$ cat src/rtl/crc_engine_if.sv
// Line-side bus of crc_engine: frame position, data in/out, CRC status and error counter.
// master drives the line input; slave is the engine.
interface crc_engine_if #(
    parameter int unsigned CNT_W = 16
);
    logic [1:0]       i_row_cnt;
    logic [10:0]      i_col_cnt;
    logic [7:0]       i_frame_data;
    logic             i_frame_data_valid;
    logic             i_frame_data_fas;
    logic             i_err_cnt_clr;
    logic [7:0]       o_frame_data;
    logic             o_frame_data_valid;
    logic             o_frame_data_fas;
    logic [7:0]       o_crc_val;
    logic             o_crc_err;
    logic             o_crc_err_valid;
    logic             o_crc_alarm;
    logic [CNT_W-1:0] o_err_cnt;

    modport master (
        output i_row_cnt, i_col_cnt, i_frame_data, i_frame_data_valid, i_frame_data_fas,
        output i_err_cnt_clr,
        input  o_frame_data, o_frame_data_valid, o_frame_data_fas, o_crc_val,
        input  o_crc_err, o_crc_err_valid, o_crc_alarm, o_err_cnt
    );

    modport slave (
        input  i_row_cnt, i_col_cnt, i_frame_data, i_frame_data_valid, i_frame_data_fas,
        input  i_err_cnt_clr,
        output o_frame_data, o_frame_data_valid, o_frame_data_fas, o_crc_val,
        output o_crc_err, o_crc_err_valid, o_crc_alarm, o_err_cnt
    );
endinterface

$ cat src/rtl/crc_engine.sv
// Per-frame CRC-8 (poly 0x07, init 0xFF, inverted result) insert or check with CRC alarm.
// Optional saturating error counter enabled by macro CRC_ENGINE_ERR_CNT_EN.
module crc_engine #(
    parameter int unsigned MAP_MODE = 1,
    parameter int unsigned PL_START = 16,
    parameter int unsigned PL_END   = 1039,
    parameter int unsigned CRC_ROW  = 3,
    parameter int unsigned CRC_COL  = 1040,
    parameter int unsigned ALM_SET  = 3,
    parameter int unsigned ALM_CLR  = 2,
    parameter int unsigned CNT_W    = 16
) (
    input logic        i_clk,
    input logic        i_rst,
    crc_engine_if.slave bus
);

    typedef enum logic {StHunt, StAccum} sync_e;
    typedef enum logic {StAlmOk, StAlmOn} alm_e;

    localparam int unsigned RunMax = (ALM_SET > ALM_CLR) ? ALM_SET : ALM_CLR;
    localparam int unsigned RunW   = $clog2(RunMax + 1);

    localparam logic [10:0]     PlStart = PL_START[10:0];
    localparam logic [10:0]     PlEnd   = PL_END[10:0];
    localparam logic [1:0]      CrcRow  = CRC_ROW[1:0];
    localparam logic [10:0]     CrcCol  = CRC_COL[10:0];
    localparam logic [RunW-1:0] AlmSetV = RunW'(ALM_SET);
    localparam logic [RunW-1:0] AlmClrV = RunW'(ALM_CLR);

    // Byte-wide update: fold the data byte in, then shift out eight bits.
    function automatic logic [7:0] crc8_byte(input logic [7:0] acc, input logic [7:0] data);
        logic [7:0] c;
        c = acc ^ data;
        for (int i = 0; i < 8; i++) begin
            c = c[7] ? ({c[6:0], 1'b0} ^ 8'h07) : {c[6:0], 1'b0};
        end
        return c;
    endfunction

    sync_e           sync_q, sync_d;
    alm_e            alm_q, alm_d;
    logic [7:0]      acc_q, acc_d;
    logic [7:0]      data_q, data_d;
    logic            valid_q, fas_q;
    logic [7:0]      crc_val_q, crc_val_d;
    logic            err_q, err_d;
    logic            err_valid_q, err_valid_d;
    logic [RunW-1:0] bad_q, bad_d, bad_inc;
    logic [RunW-1:0] good_q, good_d, good_inc;

    logic at_sof, in_pl, at_crc;

    assign at_sof = (bus.i_row_cnt == 2'd0) && (bus.i_col_cnt == 11'd0);
    assign in_pl  = (bus.i_col_cnt >= PlStart) && (bus.i_col_cnt <= PlEnd);
    assign at_crc = (bus.i_row_cnt == CrcRow) && (bus.i_col_cnt == CrcCol);

    always_comb begin
        sync_d      = sync_q;
        acc_d       = acc_q;
        data_d      = bus.i_frame_data;
        crc_val_d   = crc_val_q;
        err_d       = 1'b0;
        err_valid_d = 1'b0;
        if (bus.i_frame_data_valid) begin
            case (sync_q)
                StHunt: begin
                    if (at_sof) begin
                        sync_d = StAccum;
                        acc_d  = 8'hFF;
                    end
                end
                StAccum: begin
                    if (at_crc) begin
                        crc_val_d = ~acc_q;
                        if (MAP_MODE != 0) begin
                            data_d = ~acc_q;
                        end else begin
                            err_valid_d = 1'b1;
                            err_d       = (bus.i_frame_data != ~acc_q);
                        end
                    end
                    if (at_sof) begin
                        acc_d = 8'hFF;
                    end else if (in_pl) begin
                        acc_d = crc8_byte(acc_q, bus.i_frame_data);
                    end
                end
                default: sync_d = StHunt;
            endcase
        end
    end

    // Alarm runs off the registered check result, so the alarm trails it by one cycle.
    assign bad_inc  = (bad_q == AlmSetV) ? bad_q : bad_q + 1'b1;
    assign good_inc = (good_q == AlmClrV) ? good_q : good_q + 1'b1;

    always_comb begin
        alm_d  = alm_q;
        bad_d  = bad_q;
        good_d = good_q;
        if (err_valid_q) begin
            case (alm_q)
                StAlmOk: begin
                    if (err_q) begin
                        bad_d = bad_inc;
                        if (bad_inc == AlmSetV) begin
                            alm_d  = StAlmOn;
                            good_d = '0;
                        end
                    end else begin
                        bad_d = '0;
                    end
                end
                StAlmOn: begin
                    if (!err_q) begin
                        good_d = good_inc;
                        if (good_inc == AlmClrV) begin
                            alm_d = StAlmOk;
                            bad_d = '0;
                        end
                    end else begin
                        good_d = '0;
                    end
                end
                default: alm_d = StAlmOk;
            endcase
        end
    end

    always_ff @(posedge i_clk) begin
        if (i_rst) begin
            sync_q      <= StHunt;
            alm_q       <= StAlmOk;
            acc_q       <= 8'hFF;
            data_q      <= 8'h00;
            valid_q     <= 1'b0;
            fas_q       <= 1'b0;
            crc_val_q   <= 8'hFF;
            err_q       <= 1'b0;
            err_valid_q <= 1'b0;
            bad_q       <= '0;
            good_q      <= '0;
        end else begin
            sync_q      <= sync_d;
            alm_q       <= alm_d;
            acc_q       <= acc_d;
            data_q      <= data_d;
            valid_q     <= bus.i_frame_data_valid;
            fas_q       <= bus.i_frame_data_fas;
            crc_val_q   <= crc_val_d;
            err_q       <= err_d;
            err_valid_q <= err_valid_d;
            bad_q       <= bad_d;
            good_q      <= good_d;
        end
    end

    assign bus.o_frame_data       = data_q;
    assign bus.o_frame_data_valid = valid_q;
    assign bus.o_frame_data_fas   = fas_q;
    assign bus.o_crc_val          = crc_val_q;
    assign bus.o_crc_err          = err_q;
    assign bus.o_crc_err_valid    = err_valid_q;
    assign bus.o_crc_alarm        = (alm_q == StAlmOn);

`ifdef CRC_ENGINE_ERR_CNT_EN
    logic [CNT_W-1:0] err_cnt_q, err_cnt_d;

    // Counts visible errors; a clear coinciding with an error leaves that error counted.
    always_comb begin
        err_cnt_d = err_cnt_q;
        if (bus.i_err_cnt_clr) begin
            err_cnt_d = CNT_W'(err_q);
        end else if (err_q && !(&err_cnt_q)) begin
            err_cnt_d = err_cnt_q + 1'b1;
        end
    end

    always_ff @(posedge i_clk) begin
        if (i_rst) begin
            err_cnt_q <= '0;
        end else begin
            err_cnt_q <= err_cnt_d;
        end
    end

    assign bus.o_err_cnt = err_cnt_q;
`else
    logic unused_err_cnt_clr;
    assign unused_err_cnt_clr = bus.i_err_cnt_clr;
    assign bus.o_err_cnt      = '0;
`endif

endmodule
$ cat src/flat_wrapper.sv
// flat-port wrapper written by rule: the top's interface ports become plain ports
module crc_engine_flat 
#(
    parameter int unsigned MAP_MODE = 1,
    parameter int unsigned PL_START = 16,
    parameter int unsigned PL_END   = 1039,
    parameter int unsigned CRC_ROW  = 3,
    parameter int unsigned CRC_COL  = 1040,
    parameter int unsigned ALM_SET  = 3,
    parameter int unsigned ALM_CLR  = 2,
    parameter int unsigned CNT_W    = 16
)
  (i_clk, i_rst, bus_i_row_cnt, bus_i_col_cnt, bus_i_frame_data, bus_i_frame_data_valid, bus_i_frame_data_fas, bus_i_err_cnt_clr, bus_o_frame_data, bus_o_frame_data_valid, bus_o_frame_data_fas, bus_o_crc_val, bus_o_crc_err, bus_o_crc_err_valid, bus_o_crc_alarm, bus_o_err_cnt);
  crc_engine_if #(.CNT_W(CNT_W)) bus_i ();
  input logic i_clk;
  input logic i_rst;
  input wire logic [$bits(bus_i.i_row_cnt)-1:0] bus_i_row_cnt;
  input wire logic [$bits(bus_i.i_col_cnt)-1:0] bus_i_col_cnt;
  input wire logic [$bits(bus_i.i_frame_data)-1:0] bus_i_frame_data;
  input wire logic [$bits(bus_i.i_frame_data_valid)-1:0] bus_i_frame_data_valid;
  input wire logic [$bits(bus_i.i_frame_data_fas)-1:0] bus_i_frame_data_fas;
  input wire logic [$bits(bus_i.i_err_cnt_clr)-1:0] bus_i_err_cnt_clr;
  output wire logic [$bits(bus_i.o_frame_data)-1:0] bus_o_frame_data;
  output wire logic [$bits(bus_i.o_frame_data_valid)-1:0] bus_o_frame_data_valid;
  output wire logic [$bits(bus_i.o_frame_data_fas)-1:0] bus_o_frame_data_fas;
  output wire logic [$bits(bus_i.o_crc_val)-1:0] bus_o_crc_val;
  output wire logic [$bits(bus_i.o_crc_err)-1:0] bus_o_crc_err;
  output wire logic [$bits(bus_i.o_crc_err_valid)-1:0] bus_o_crc_err_valid;
  output wire logic [$bits(bus_i.o_crc_alarm)-1:0] bus_o_crc_alarm;
  output wire logic [$bits(bus_i.o_err_cnt)-1:0] bus_o_err_cnt;
  assign bus_i.i_row_cnt = bus_i_row_cnt;
  assign bus_i.i_col_cnt = bus_i_col_cnt;
  assign bus_i.i_frame_data = bus_i_frame_data;
  assign bus_i.i_frame_data_valid = bus_i_frame_data_valid;
  assign bus_i.i_frame_data_fas = bus_i_frame_data_fas;
  assign bus_i.i_err_cnt_clr = bus_i_err_cnt_clr;
  assign bus_o_frame_data = bus_i.o_frame_data;
  assign bus_o_frame_data_valid = bus_i.o_frame_data_valid;
  assign bus_o_frame_data_fas = bus_i.o_frame_data_fas;
  assign bus_o_crc_val = bus_i.o_crc_val;
  assign bus_o_crc_err = bus_i.o_crc_err;
  assign bus_o_crc_err_valid = bus_i.o_crc_err_valid;
  assign bus_o_crc_alarm = bus_i.o_crc_alarm;
  assign bus_o_err_cnt = bus_i.o_err_cnt;
  crc_engine #(.MAP_MODE(MAP_MODE), .PL_START(PL_START), .PL_END(PL_END), .CRC_ROW(CRC_ROW), .CRC_COL(CRC_COL), .ALM_SET(ALM_SET), .ALM_CLR(ALM_CLR), .CNT_W(CNT_W)) u_core (.i_clk(i_clk), .i_rst(i_rst), .bus(bus_i));
endmodule
$ cat config.mk
export PLATFORM = asap7
export DESIGN_NAME = crc_engine_flat
export DESIGN_NICKNAME = d
export VERILOG_FILES = /design/src/rtl/crc_engine_if.sv /design/src/rtl/crc_engine.sv /design/src/flat_wrapper.sv
export SDC_FILE = /design/constraint.sdc
export NUM_CORES = 1
export LEC_CHECK = 0
export CAP_MARGIN = 30
export CELL_PAD_IN_SITES_DETAIL_PLACEMENT = 2
export CELL_PAD_IN_SITES_GLOBAL_PLACEMENT = 2
export CORE_UTILIZATION = 37
export CORNER = TC
export CTS_CLUSTER_SIZE = 24
export DETAILED_ROUTE_END_ITERATION = 7
export DONT_BUFFER_PORTS = 1
export GPL_ROUTABILITY_DRIVEN = 0
export GPL_TIMING_DRIVEN = 0
export HOLD_SLACK_MARGIN = 6.0
export PLACE_DENSITY = 0.89
export SLEW_MARGIN = 20
export SYNTH_ARGS = -nofsm -noshare
export SYNTH_HDL_FRONTEND = slang
export SYNTH_SLANG_ARGS = --single-unit
$ cat constraint.sdc
# times in ps, capacitances in fF
create_clock -name i_clk -period 400 [get_ports i_clk]
set_clock_uncertainty 5 [all_clocks]
set_input_delay 100 -clock i_clk [delete_from_list [all_inputs] [get_ports i_clk]]
set_output_delay 100 -clock i_clk [all_outputs]
set_load 10 [all_outputs]
Word-level counts from Yosys, hierarchy flattened
Cells that the tools add are included.
W data, S select, Z words.
{ "classes": {"magnitude_cmp": 2, "eq_ne": 4, "muxes": 17, "bitwise_logic": 11, "n_reduce_logical": 7} }
{ "ops": {"columns": ["operator", "n"], "rows": [
  ["$mux W8", 6],
  ["$mux W3", 8],
  ["$not A3 Y3", 8],
  ["$pmux W8 S2", 1],
  ["$eq A11 B11 Y1 const B", 1],
  ["$ge A11 B5 Y1 const B", 1],
  ["$le A11 B11 Y1 const B", 1],
  ["$logic_not A11 Y1", 1],
  ["$not A8 Y8", 1],
  ["$xor A8 B8 Y8", 1],
  ["$reduce_and A3 Y1", 2],
  ["$logic_and A1 B1 Y1", 3],
  ["$ne A3 B3 Y1 const B", 1],
  ["$eq A2 B2 Y1 const B", 1],
  ["$logic_not A2 Y1", 1],
  ["$mux W1", 2],
  ["$ne A2 B1 Y1 const B", 1],
  ["$not A1 Y1", 1]
]} }
{ "word_totals": {"ff_bits": 27, "inputBits": 26, "out_inout_bits": 37, "wordCells": 47} }

Longest topological paths before layout
Gate-level depths: netlist (run 1).
{ "logic_depth": {"ltp_word": 20, "depth_mapped": 6, "ltp_nobuf": 5} }

Least setup slack after synthesis (run 1)
OpenSTA, ideal clock, no wires.
{ "synth_timing": {"path_kind": "input to register", "start": "input port bus_i_col_cnt[1]", "end": "register u_core.acc_q[4]", "setup_time_ps": 6.8, "t_arrival_ps": 307.4, "required_ps": 388.2, "path_slack_ps": 80.9, "path_stages": 5, "n_path_buf": 0, "path_cell_list": "OR4x1 > OR4x1 > OA33x2 > OR4x1 > OA211x2"} }
{ "synth_via": {"elab_chain_cells": 4, "word_cells_on_any_way": 10, "cone_classes": "order compare (2); eq/ne (2); mux (2); reduce/logical (4)"} }
{ "synth_rtl": {"columns": ["item", "line_no", "source"], "rows": [
  ["start, declared", "flat_wrapper.sv:18", "input wire logic [$bits(bus_i.i_col_cnt)-1:0] bus_i_col_cnt;"],
  ["$ge A11 B5 Y1 (tied with other cells)", "crc_engine.sv:55", "assign in_pl = (bus.i_col_cnt >= PlStart) && (bus.i_col_cnt <= PlEnd);"],
  ["$logic_and A1 B1 Y1, on equally long branches", "crc_engine.sv:55, crc_engine.sv:54", null],
  ["$ne A3 B3 Y1 (no line) (tied with other cells)", null, null],
  ["$reduce_and A3 Y1 (no line) or $pmux W8 S2 (tied branches)", null, null],
  ["end signal, assigned", "crc_engine.sv:135", "acc_q <= 8'hFF;"],
  ["end signal, assigned", "crc_engine.sv:147", "acc_q <= acc_d;"],
  ["end, declared", "crc_engine.sv:43", "logic [7:0] acc_q, acc_d;"]
]} }
Several ways; a longest one is shown, not always the timed one.
A chain may end at the register's enable or synchronous reset.

Worst setup path after layout (run 1)
{ "layout_timing": {"start": "register u_core.crc_val_q[3], in the netlist u_core.bus.o_crc_val[3]", "end": "output port bus_o_crc_val[3]"} }
{ "layout_lines": {"columns": ["item", "line_no", "source"], "rows": [
  ["start, declared", "crc_engine.sv:46", "logic [7:0] crc_val_q, crc_val_d;"],
  ["start signal, assigned", "crc_engine.sv:151", "crc_val_q <= crc_val_d;"],
  ["end, declared", "flat_wrapper.sv:26", "output wire logic [$bits(bus_i.o_crc_val)-1:0] bus_o_crc_val;"]
]} }
No word-level cell between the ends.

==> results of run 1 <==
[cells in the final DEF, fill, tap and decap left out, types with 3 or more instances in the layout]
master / n
OA21x2_ASAP7_75t_R: 9
DFFHQNx1_ASAP7_75t_R: 27
BUFx2_ASAP7_75t_R: 30
AND3x1_ASAP7_75t_R: 3
OA211x2_ASAP7_75t_R: 3
OR4x1_ASAP7_75t_R: 5
TIELOx1_ASAP7_75t_R: 19
AND4x1_ASAP7_75t_R: 8
AO21x1_ASAP7_75t_R: 16
INVx1_ASAP7_75t_R: 26
OR2x2_ASAP7_75t_R: 7
XNOR2x2_ASAP7_75t_R: 18
AND2x2_ASAP7_75t_R: 11
NAND2x1_ASAP7_75t_R: 20
XOR2x2_ASAP7_75t_R: 4
OR3x1_ASAP7_75t_R: 9
[power by group]
group	switching (mW)	leakage, nW	internal [mW]	total [mW]
registers	0.000418	5.88	0.0798	0.0802
clock network	0.0238	0.273	0.0103	0.0341
logic	0.0261	17.0	0.0145	0.0406
total	0.0504	23.1	0.105	0.155
[layout make-up]
| cell class | instances | area, sq um |
|---|---|---|
| Tap cell | 58 | 1.69 |
| Multi-Input combinational cell | 121 | 12.9 |
| Sequential cell | 27 | 7.87 |
| Tie cell | 19 | 0.831 |
| Clock buffer | 4 | 0.292 |
| Buffer | 26 | 1.90 |
| Fill cell | 406 | 35.9 |
| Inverter | 26 | 1.14 |
[path summary, 6_finish.rpt]
kind	endpoint	slack, ps
setup / recovery	bus_o_crc_val[3]	126
hold / removal	u_core.bus.o_frame_data_fas	37
setup reg to reg	u_core.acc_q[4]	132
hold reg to reg	u_core.bus.o_crc_val[2]	64
[synth_stat cells, types with 3 or more instances]
| cell | number |
|---|---|
| OR2x2_ASAP7_75t_R | 7 |
| XNOR2x2_ASAP7_75t_R | 18 |
| OR3x1_ASAP7_75t_R | 9 |
| AND2x2_ASAP7_75t_R | 11 |
| OR4x1_ASAP7_75t_R | 5 |
| AND4x1_ASAP7_75t_R | 8 |
| AND3x1_ASAP7_75t_R | 3 |
| BUFx2_ASAP7_75t_R | 26 |
| AO21x1_ASAP7_75t_R | 16 |
| NAND2x1_ASAP7_75t_R | 20 |
| OA21x2_ASAP7_75t_R | 9 |
| DFFHQNx1_ASAP7_75t_R | 27 |
| OA211x2_ASAP7_75t_R | 3 |
| INVx1_ASAP7_75t_R | 26 |
| XOR2x2_ASAP7_75t_R | 4 |
[stage by stage]
stage | instances | power [mW] | utilization
2_1_floorplan | 219 | 0.123 | -
3_3_place_gp | 277 | 0.124 | 0.421
3_5_place_dp | 277 | 0.124 | 0.421
4_1_cts | 281 | 0.156 | 0.426
5_1_grt | 281 | 0.159 | 0.426
6_report | 281 | 0.155 | 0.426
[logic make-up (layout without fill, tap and decap cells)]
family | after synthesis | in the layout
DFF | 27 | 27
AOI/OAI and AO/OA | 31 | 31
and+or+nand+nor | 68 | 68
other | 1 | 19
buffers and inverters | 52 | 56
xor gates and xnor gates | 22 | 22
[metal layers]
layer  GRT usage  up-vias  share of wire
M7             0        -              0
M1             -      659              -
M6             0        0              0
M4        0.0343       29           0.13
M2         0.101      827           0.34
M5        0.0277        0          0.059
M3         0.125       92           0.47
[registers in the layout (all words and copies together) (netlist names)]
signal	count
u_core.bus.o_frame_data_valid	1
u_core.bus.o_frame_data_fas	1
u_core.acc_q	8
u_core.bus.o_frame_data	8
u_core.sync_q	1
u_core.bus.o_crc_val	8
==> metrics.md, run 1 <==
| Metric | Value |
|---|---|
| Finished Cell Area | `26.7 sq um` |
| Max-cap viol count | `0` |
| Data arrival time of the worst path | `169 ps` |
| Number of global-route vias before repair | `1702` |
| Depth of the CTS H-tree | `1` |
| Area of the mapped netlist | `23.9 sq um` |
| Sequence of cells on the critical path | `INVx1` |
| Share of the clock period used by the worst path after layout | `0.685` |
| Type of the worst min-delay path | `primary input to flip-flop` |
| Hold Fails Final Rpt | `0` |
| Post-synthesis cell count | `201` |
| Clock transition at the register clock pins on the worst setup and hold paths after CTS | `46 ps` |
| Number of nets with antenna violations after detailed routing | `0` |
| M4 wire length | `just over 60 microns` |
| Layout area overhead | `11.6%` |
| Distinct cell type count after synthesis | `24` |
| Adder-cell share of the synthesized area | `0` |
| Mean routed wirelength per cell | `1.69 microns` |
| Total GRT Usage | `0.0590` |
| Clock tree from TritonCTS | `built` |
| Proportion of synthesized chip area in sequential cells | `0.330` |
| Via count normalized by instance count | `5.72` |
| Number of gates on the worst path with buffers counted | `1` |
| Top Ports | `63` |
| Dominant combinational cell family by area after synthesis | `simple AND/OR/NAND/NOR gates` |
| Number of buffers between clock root and the deepest sink | `2` |
| Final count of negative-setup-slack endpoints | `0` |
| Cell taking the most area after synthesis | `DFFHQNx1_ASAP7_75t_R` |
| Capturing element type of the critical path | `output port` |
| Worst-case hold slack | `36.5 ps` |
| M2 layer wirelength in the final routing | `between 150 and 200 microns` |
| Pre-CTS setup slack | `72.1 ps` |
| Vertical die dimension | `around 10 microns` |
| Parity-gate share of the synthesized area counting xor and xnor cells | `0.148` |
| Total negative slack | `0 ps` |
| Top flip-flop cell by instance count after synthesis | `DFFHQNx1_ASAP7_75t_R` |
| Core Region | `62.6 sq um` |
| Transition time at the pin with the least slew margin | `97.6 ps` |
| Leak | `between 20 and 25 nW` |
| CP Max Fanout | `2` |
| Hold buffers post-CTS | `0` |
| Yosys reg bits | `27` |
| Clock latency on the worst-skew pair | `52 ps` |
| Worst slew slack as a fraction of its limit | `0.695` |
| Final routed DRC violation total | `0` |
| Startpoint of the lowest-slack register-to-register path | `u_core.acc_q[2]` |
| Source of the worst hold timing path | `bus_i_frame_data_fas` |
| Launching element type of the critical path | `flip-flop` |
| Number of nets in the final layout | `250` |
| Cell family with the largest share of critical-path delay | `flip-flops` |
| Buf/Inv on CP | `1` |
| Start point of the critical path | `u_core.bus.o_crc_val[3]` |
| Ratio of cells with drive above 1 in the final layout | `0.377` |
| Estimated wirelength of the detail-placed design | `388 microns` |
| Number of buffers inserted during clock tree synthesis | `3` |
| Largest cells by area after synthesis | `DFFHQNx1_ASAP7_75t_R, XNOR2x2_ASAP7_75t_R, BUFx2_ASAP7_75t_R, NAND2x1_ASAP7_75t_R, AO21x1_ASAP7_75t_R` |
| Achievable frequency | `3650 MHz` |
| Required time worst endpoint | `295 ps` |
| Proportion of synthesized flip-flops having asynchronous set or reset | `0` |
| Cell area after placement | `roughly 26 sq um` |
| Total gr overflow | `0` |
| Wire length of the first global-routing pass | `~750 microns` |
| Postcts setup bufs | `0` |
| Number of antenna cells inserted | `0` |
| Power density normalized to cell area | `5810 nW/um^2` |
| Worst setup slack after layout | `126 ps` |
| Syn_area_per_cell | `0.119 sq um` |
| DR WL M3 | `223 microns` |
| Setup Crit Path Kind | `flip-flop to output port` |
| Port-buffer cells | `0` |
| Initial Utilization | `0.382` |
| Max Transition Viols Final | `0` |
| Area fraction in compound gates after synthesis | `0.128` |
| Number of vias after detailed routing | `1607` |
| Time the final worst path needs with I/O delays and setup | `274 ps` |
| Total of warnings raised by yosys | `1` |
| Floorplan row count | `29` |
| Pin count of the biggest net entering global routing | `15` |
| Crit-path slowest cell | `DFFHQNx1_ASAP7_75t_R` |
| Cell chosen for the clock root | `BUFx2_ASAP7_75t_R` |
| Die boundary width | `10.0 microns` |
| Hold path cells | `1` |
| Area share of the largest cell type after synthesis | `0.330` |
| Simple logic cell fraction of the synthesized area | `0.266` |
| Pre-Repair DR Iteration Count | `2` |
| Iteration-0 DRC Markers | `17` |
| Count of instances resized after the clock tree is built | `0` |
| Run status | `completed` |
| Drt total wl | `476 microns` |
| RSZ-0062 raised after global routing | `false` |
| Crit path largest cell delay | `64 ps` |
| Cells on worst reg2reg path | `5` |
| Area of the die | `101 sq um` |
| Clock Sinks | `27` |
| Maximum VDD drop | `0.00111 V` |
No activity file was read; power rests on OpenSTA's default activity.
==> run 2: changes to the inputs <==
==> constraint.sdc (replaced) <==
# times in ps, capacitances in fF
create_clock -name i_clk -period 270 [get_ports i_clk]
set_clock_uncertainty 5 [all_clocks]
set_input_delay 67.5 -clock i_clk [delete_from_list [all_inputs] [get_ports i_clk]]
set_output_delay 67.5 -clock i_clk [all_outputs]
set_load 10 [all_outputs]
==> metrics.md, run 2 (synthesis results as in run 1) <==
| Metric | Value |
|---|---|
| Crit-path slowest cell | `DFFHQNx1_ASAP7_75t_R` |
| Post-layout instance count excluding filler cells | `284 (+1.1%)` |
| Max Transition Viols Final | `0 (unchanged)` |
| Maximum VDD drop | `0.00158 V (+42%)` |
| Wire length of the first global-routing pass | `762 microns (+1.6%)` |
| Run status | `completed` |
| Via count normalized by instance count | `5.80 (+1.4%)` |
| RSZ-0062 raised after global routing | `false` |
| Die boundary width | `10.0 microns (unchanged)` |
| Clock Sinks | `27 (unchanged)` |
| Finished Cell Area | `26.9 sq um (+0.93%)` |
| Time the final worst path needs with I/O delays and setup | `265 ps` |
| Share of the clock period used by the worst path after layout | `0.982` |
| Power density normalized to cell area | `8530 nW/um^2 (+47%)` |
| Top Ports | `63 (unchanged)` |
| Data arrival time of the worst path | `315 ps (+146 ps)` |
| Cell area after placement | `26.4 sq um (unchanged)` |
| Number of vias after detailed routing | `1647 (+2.5%)` |
| Tot Pwr | `230 uW (+48%)` |
| Number of nets with antenna violations after detailed routing | `0 (unchanged)` |
| Final routed DRC violation total | `0 (unchanged)` |
| Iteration-0 DRC Markers | `21 (+4)` |
| Most frequent standard cell in the layout excluding fill and tap cells | `BUFx2_ASAP7_75t_R` |
| Vertical die dimension | `10.0 microns (unchanged)` |
| Depth of the CTS H-tree | `1 (unchanged)` |
| Clock tree from TritonCTS | `built` |
| Pin count of the biggest net entering global routing | `15 (unchanged)` |
| Hold Fails Final Rpt | `0 (unchanged)` |
| Number of buffers between clock root and the deepest sink | `2 (unchanged)` |
| Commonest cells after routing, fill and taps aside | `BUFx2_ASAP7_75t_R, DFFHQNx1_ASAP7_75t_R, INVx1_ASAP7_75t_R, NAND2x1_ASAP7_75t_R, TIELOx1_ASAP7_75t_R` |
| Number of antenna cells inserted | `0 (unchanged)` |
| Total negative slack | `0 ps (unchanged)` |
| Ratio of cells with drive above 1 in the final layout | `0.385 (+0.00827)` |
| Total gr overflow | `0 (unchanged)` |
| Capturing element type of the critical path | `flip-flop` |
| Required time worst endpoint | `320 ps (+25 ps)` |
| Number of nets in the final layout | `253 (+1.2%)` |
| Clock latency on the worst-skew pair | `52 ps (about the same)` |
| Count of instances resized after the clock tree is built | `0 (unchanged)` |
| Total GRT Usage | `0.0600 (+0.00104)` |
| Critical path's most frequent cell | `OA211x2_ASAP7_75t_R` |
| Sequence of cells on the critical path | `INVx1 > OA211x2 > AO32x1 > BUFx2 > OR3x1 > OA211x2` |
| Cell family with the largest share of critical-path delay | `compound AO/OA/AOI/OAI gates` |
| Estimated wirelength of the detail-placed design | `397 microns (+2.3%)` |
| Pre-Repair DR Iteration Count | `2 (unchanged)` |
| Leak | `23.6 nW (+2.0%)` |
| Worst slew slack as a fraction of its limit | `0.694 (-0.000886)` |
| Number of global-route vias before repair | `1764 (+3.6%)` |
| Layout area overhead | `12.6%` |
| Achievable frequency | `3770 MHz` |
| Type of the worst min-delay path | `primary input to flip-flop` |
| Cell chosen for the clock root | `BUFx2_ASAP7_75t_R` |
| Buf/Inv on CP | `2 (+1)` |
| Area of the die | `101 sq um (unchanged)` |
| Initial Utilization | `0.382 (unchanged)` |
| Mean routed wirelength per cell | `1.74 microns (+2.5%)` |
| CP Max Fanout | `9 (+7)` |
| Crit path largest cell delay | `63 ps (about the same)` |
| Fill cells | `428 (+5.4%)` |
| Port-buffer cells | `0 (unchanged)` |
| Final count of negative-setup-slack endpoints | `0 (unchanged)` |
| Core Region | `62.6 sq um (unchanged)` |
| Floorplan row count | `29 (unchanged)` |
| Number of buffers inserted during clock tree synthesis | `3 (unchanged)` |
| Setup Crit Path Kind | `flip-flop to flip-flop` |
| Max-cap viol count | `0 (unchanged)` |
| Clock transition at the register clock pins on the worst setup and hold paths after CTS | `46 ps (about the same)` |
| Transition time at the pin with the least slew margin | `97.9 ps (+0.284 ps)` |
| Launching element type of the critical path | `flip-flop` |
| Drt total wl | `493 microns (+3.6%)` |
| Total instance count after detailed placement | `277 (unchanged)` |
run 2: changes by cell type in the layout (fill, tap and decap cells not counted):
cell,before,now
BUFx3_ASAP7_75t_R,0,2
BUFx2_ASAP7_75t_R,30,31
run 2: through the flow:
stage	worst slack (ps)	hold WS [ps]	util
global placement	-25.3	65.2	0.421
CTS	2.33	20.7	0.427
finish	4.98	20.5	0.430
detailed placement	-27.2	65.5	0.421
global route	0.114	18.6	0.430
floorplan	-13.4	63.7	-
run 2: report_power, final:
part	leakage, nW	internal, mW	switching (mW)
clock	0.273	0.0152	0.0350
sequential	5.88	0.118	0.000631
combinational	17.4	0.0217	0.0387
total	23.6	0.155	0.0744
run 2: cell type report:
| cell class | count | area [sq um] | share of cell area |
|---|---|---|---|
| sequential | 27 | 7.87 | 0.293 |
| clock buffer | 4 | 0.292 | 0.0108 |
| tie | 19 | 0.831 | 0.0309 |
| timing repair buffer | 3 | 0.248 | 0.00921 |
| buffer | 26 | 1.90 | 0.0705 |
| tap | 58 | 1.69 | 0.0629 |
| inverter | 26 | 1.14 | 0.0423 |
| multi-input combinational | 121 | 12.9 | 0.481 |
run 2: worst paths after layout:
path | startpoint | endpoint | slack, ps | cells past startpoint
max reg2reg | u_core.sync_q | u_core.acc_q[4] | 5 | 6
min | bus_i_frame_data_fas | u_core.bus.o_frame_data_fas | 20 | 2
max | u_core.sync_q | u_core.acc_q[4] | 5 | 6
min reg2reg | u_core.bus.o_crc_val[3] | u_core.bus.o_crc_val[3] | 65 | 2
run 2: per-layer routing:
layer  global-route usage  wire length, microns
M2                  0.103                   177
M3                  0.128                   226
M4                 0.0335                    57
M5                 0.0285                    31
M6                      0                     0
M7                      0                     0
run 2: worst reg2reg max path, stage delays in order (launching register included):
cell	delay, ps
DFFHQNx1_ASAP7_75t_R	63
INVx1_ASAP7_75t_R	25
OA211x2_ASAP7_75t_R	45
AO32x1_ASAP7_75t_R	31
BUFx2_ASAP7_75t_R	31
OR3x1_ASAP7_75t_R	33
OA211x2_ASAP7_75t_R	37
run 2: what timing repair did:
action / in CTS / in global routing
setup buffers: 0 / 2
setup endpoints to repair: 0 / 1
hold buffers: 1 / 0
hold endpoints to repair: 1 / 0
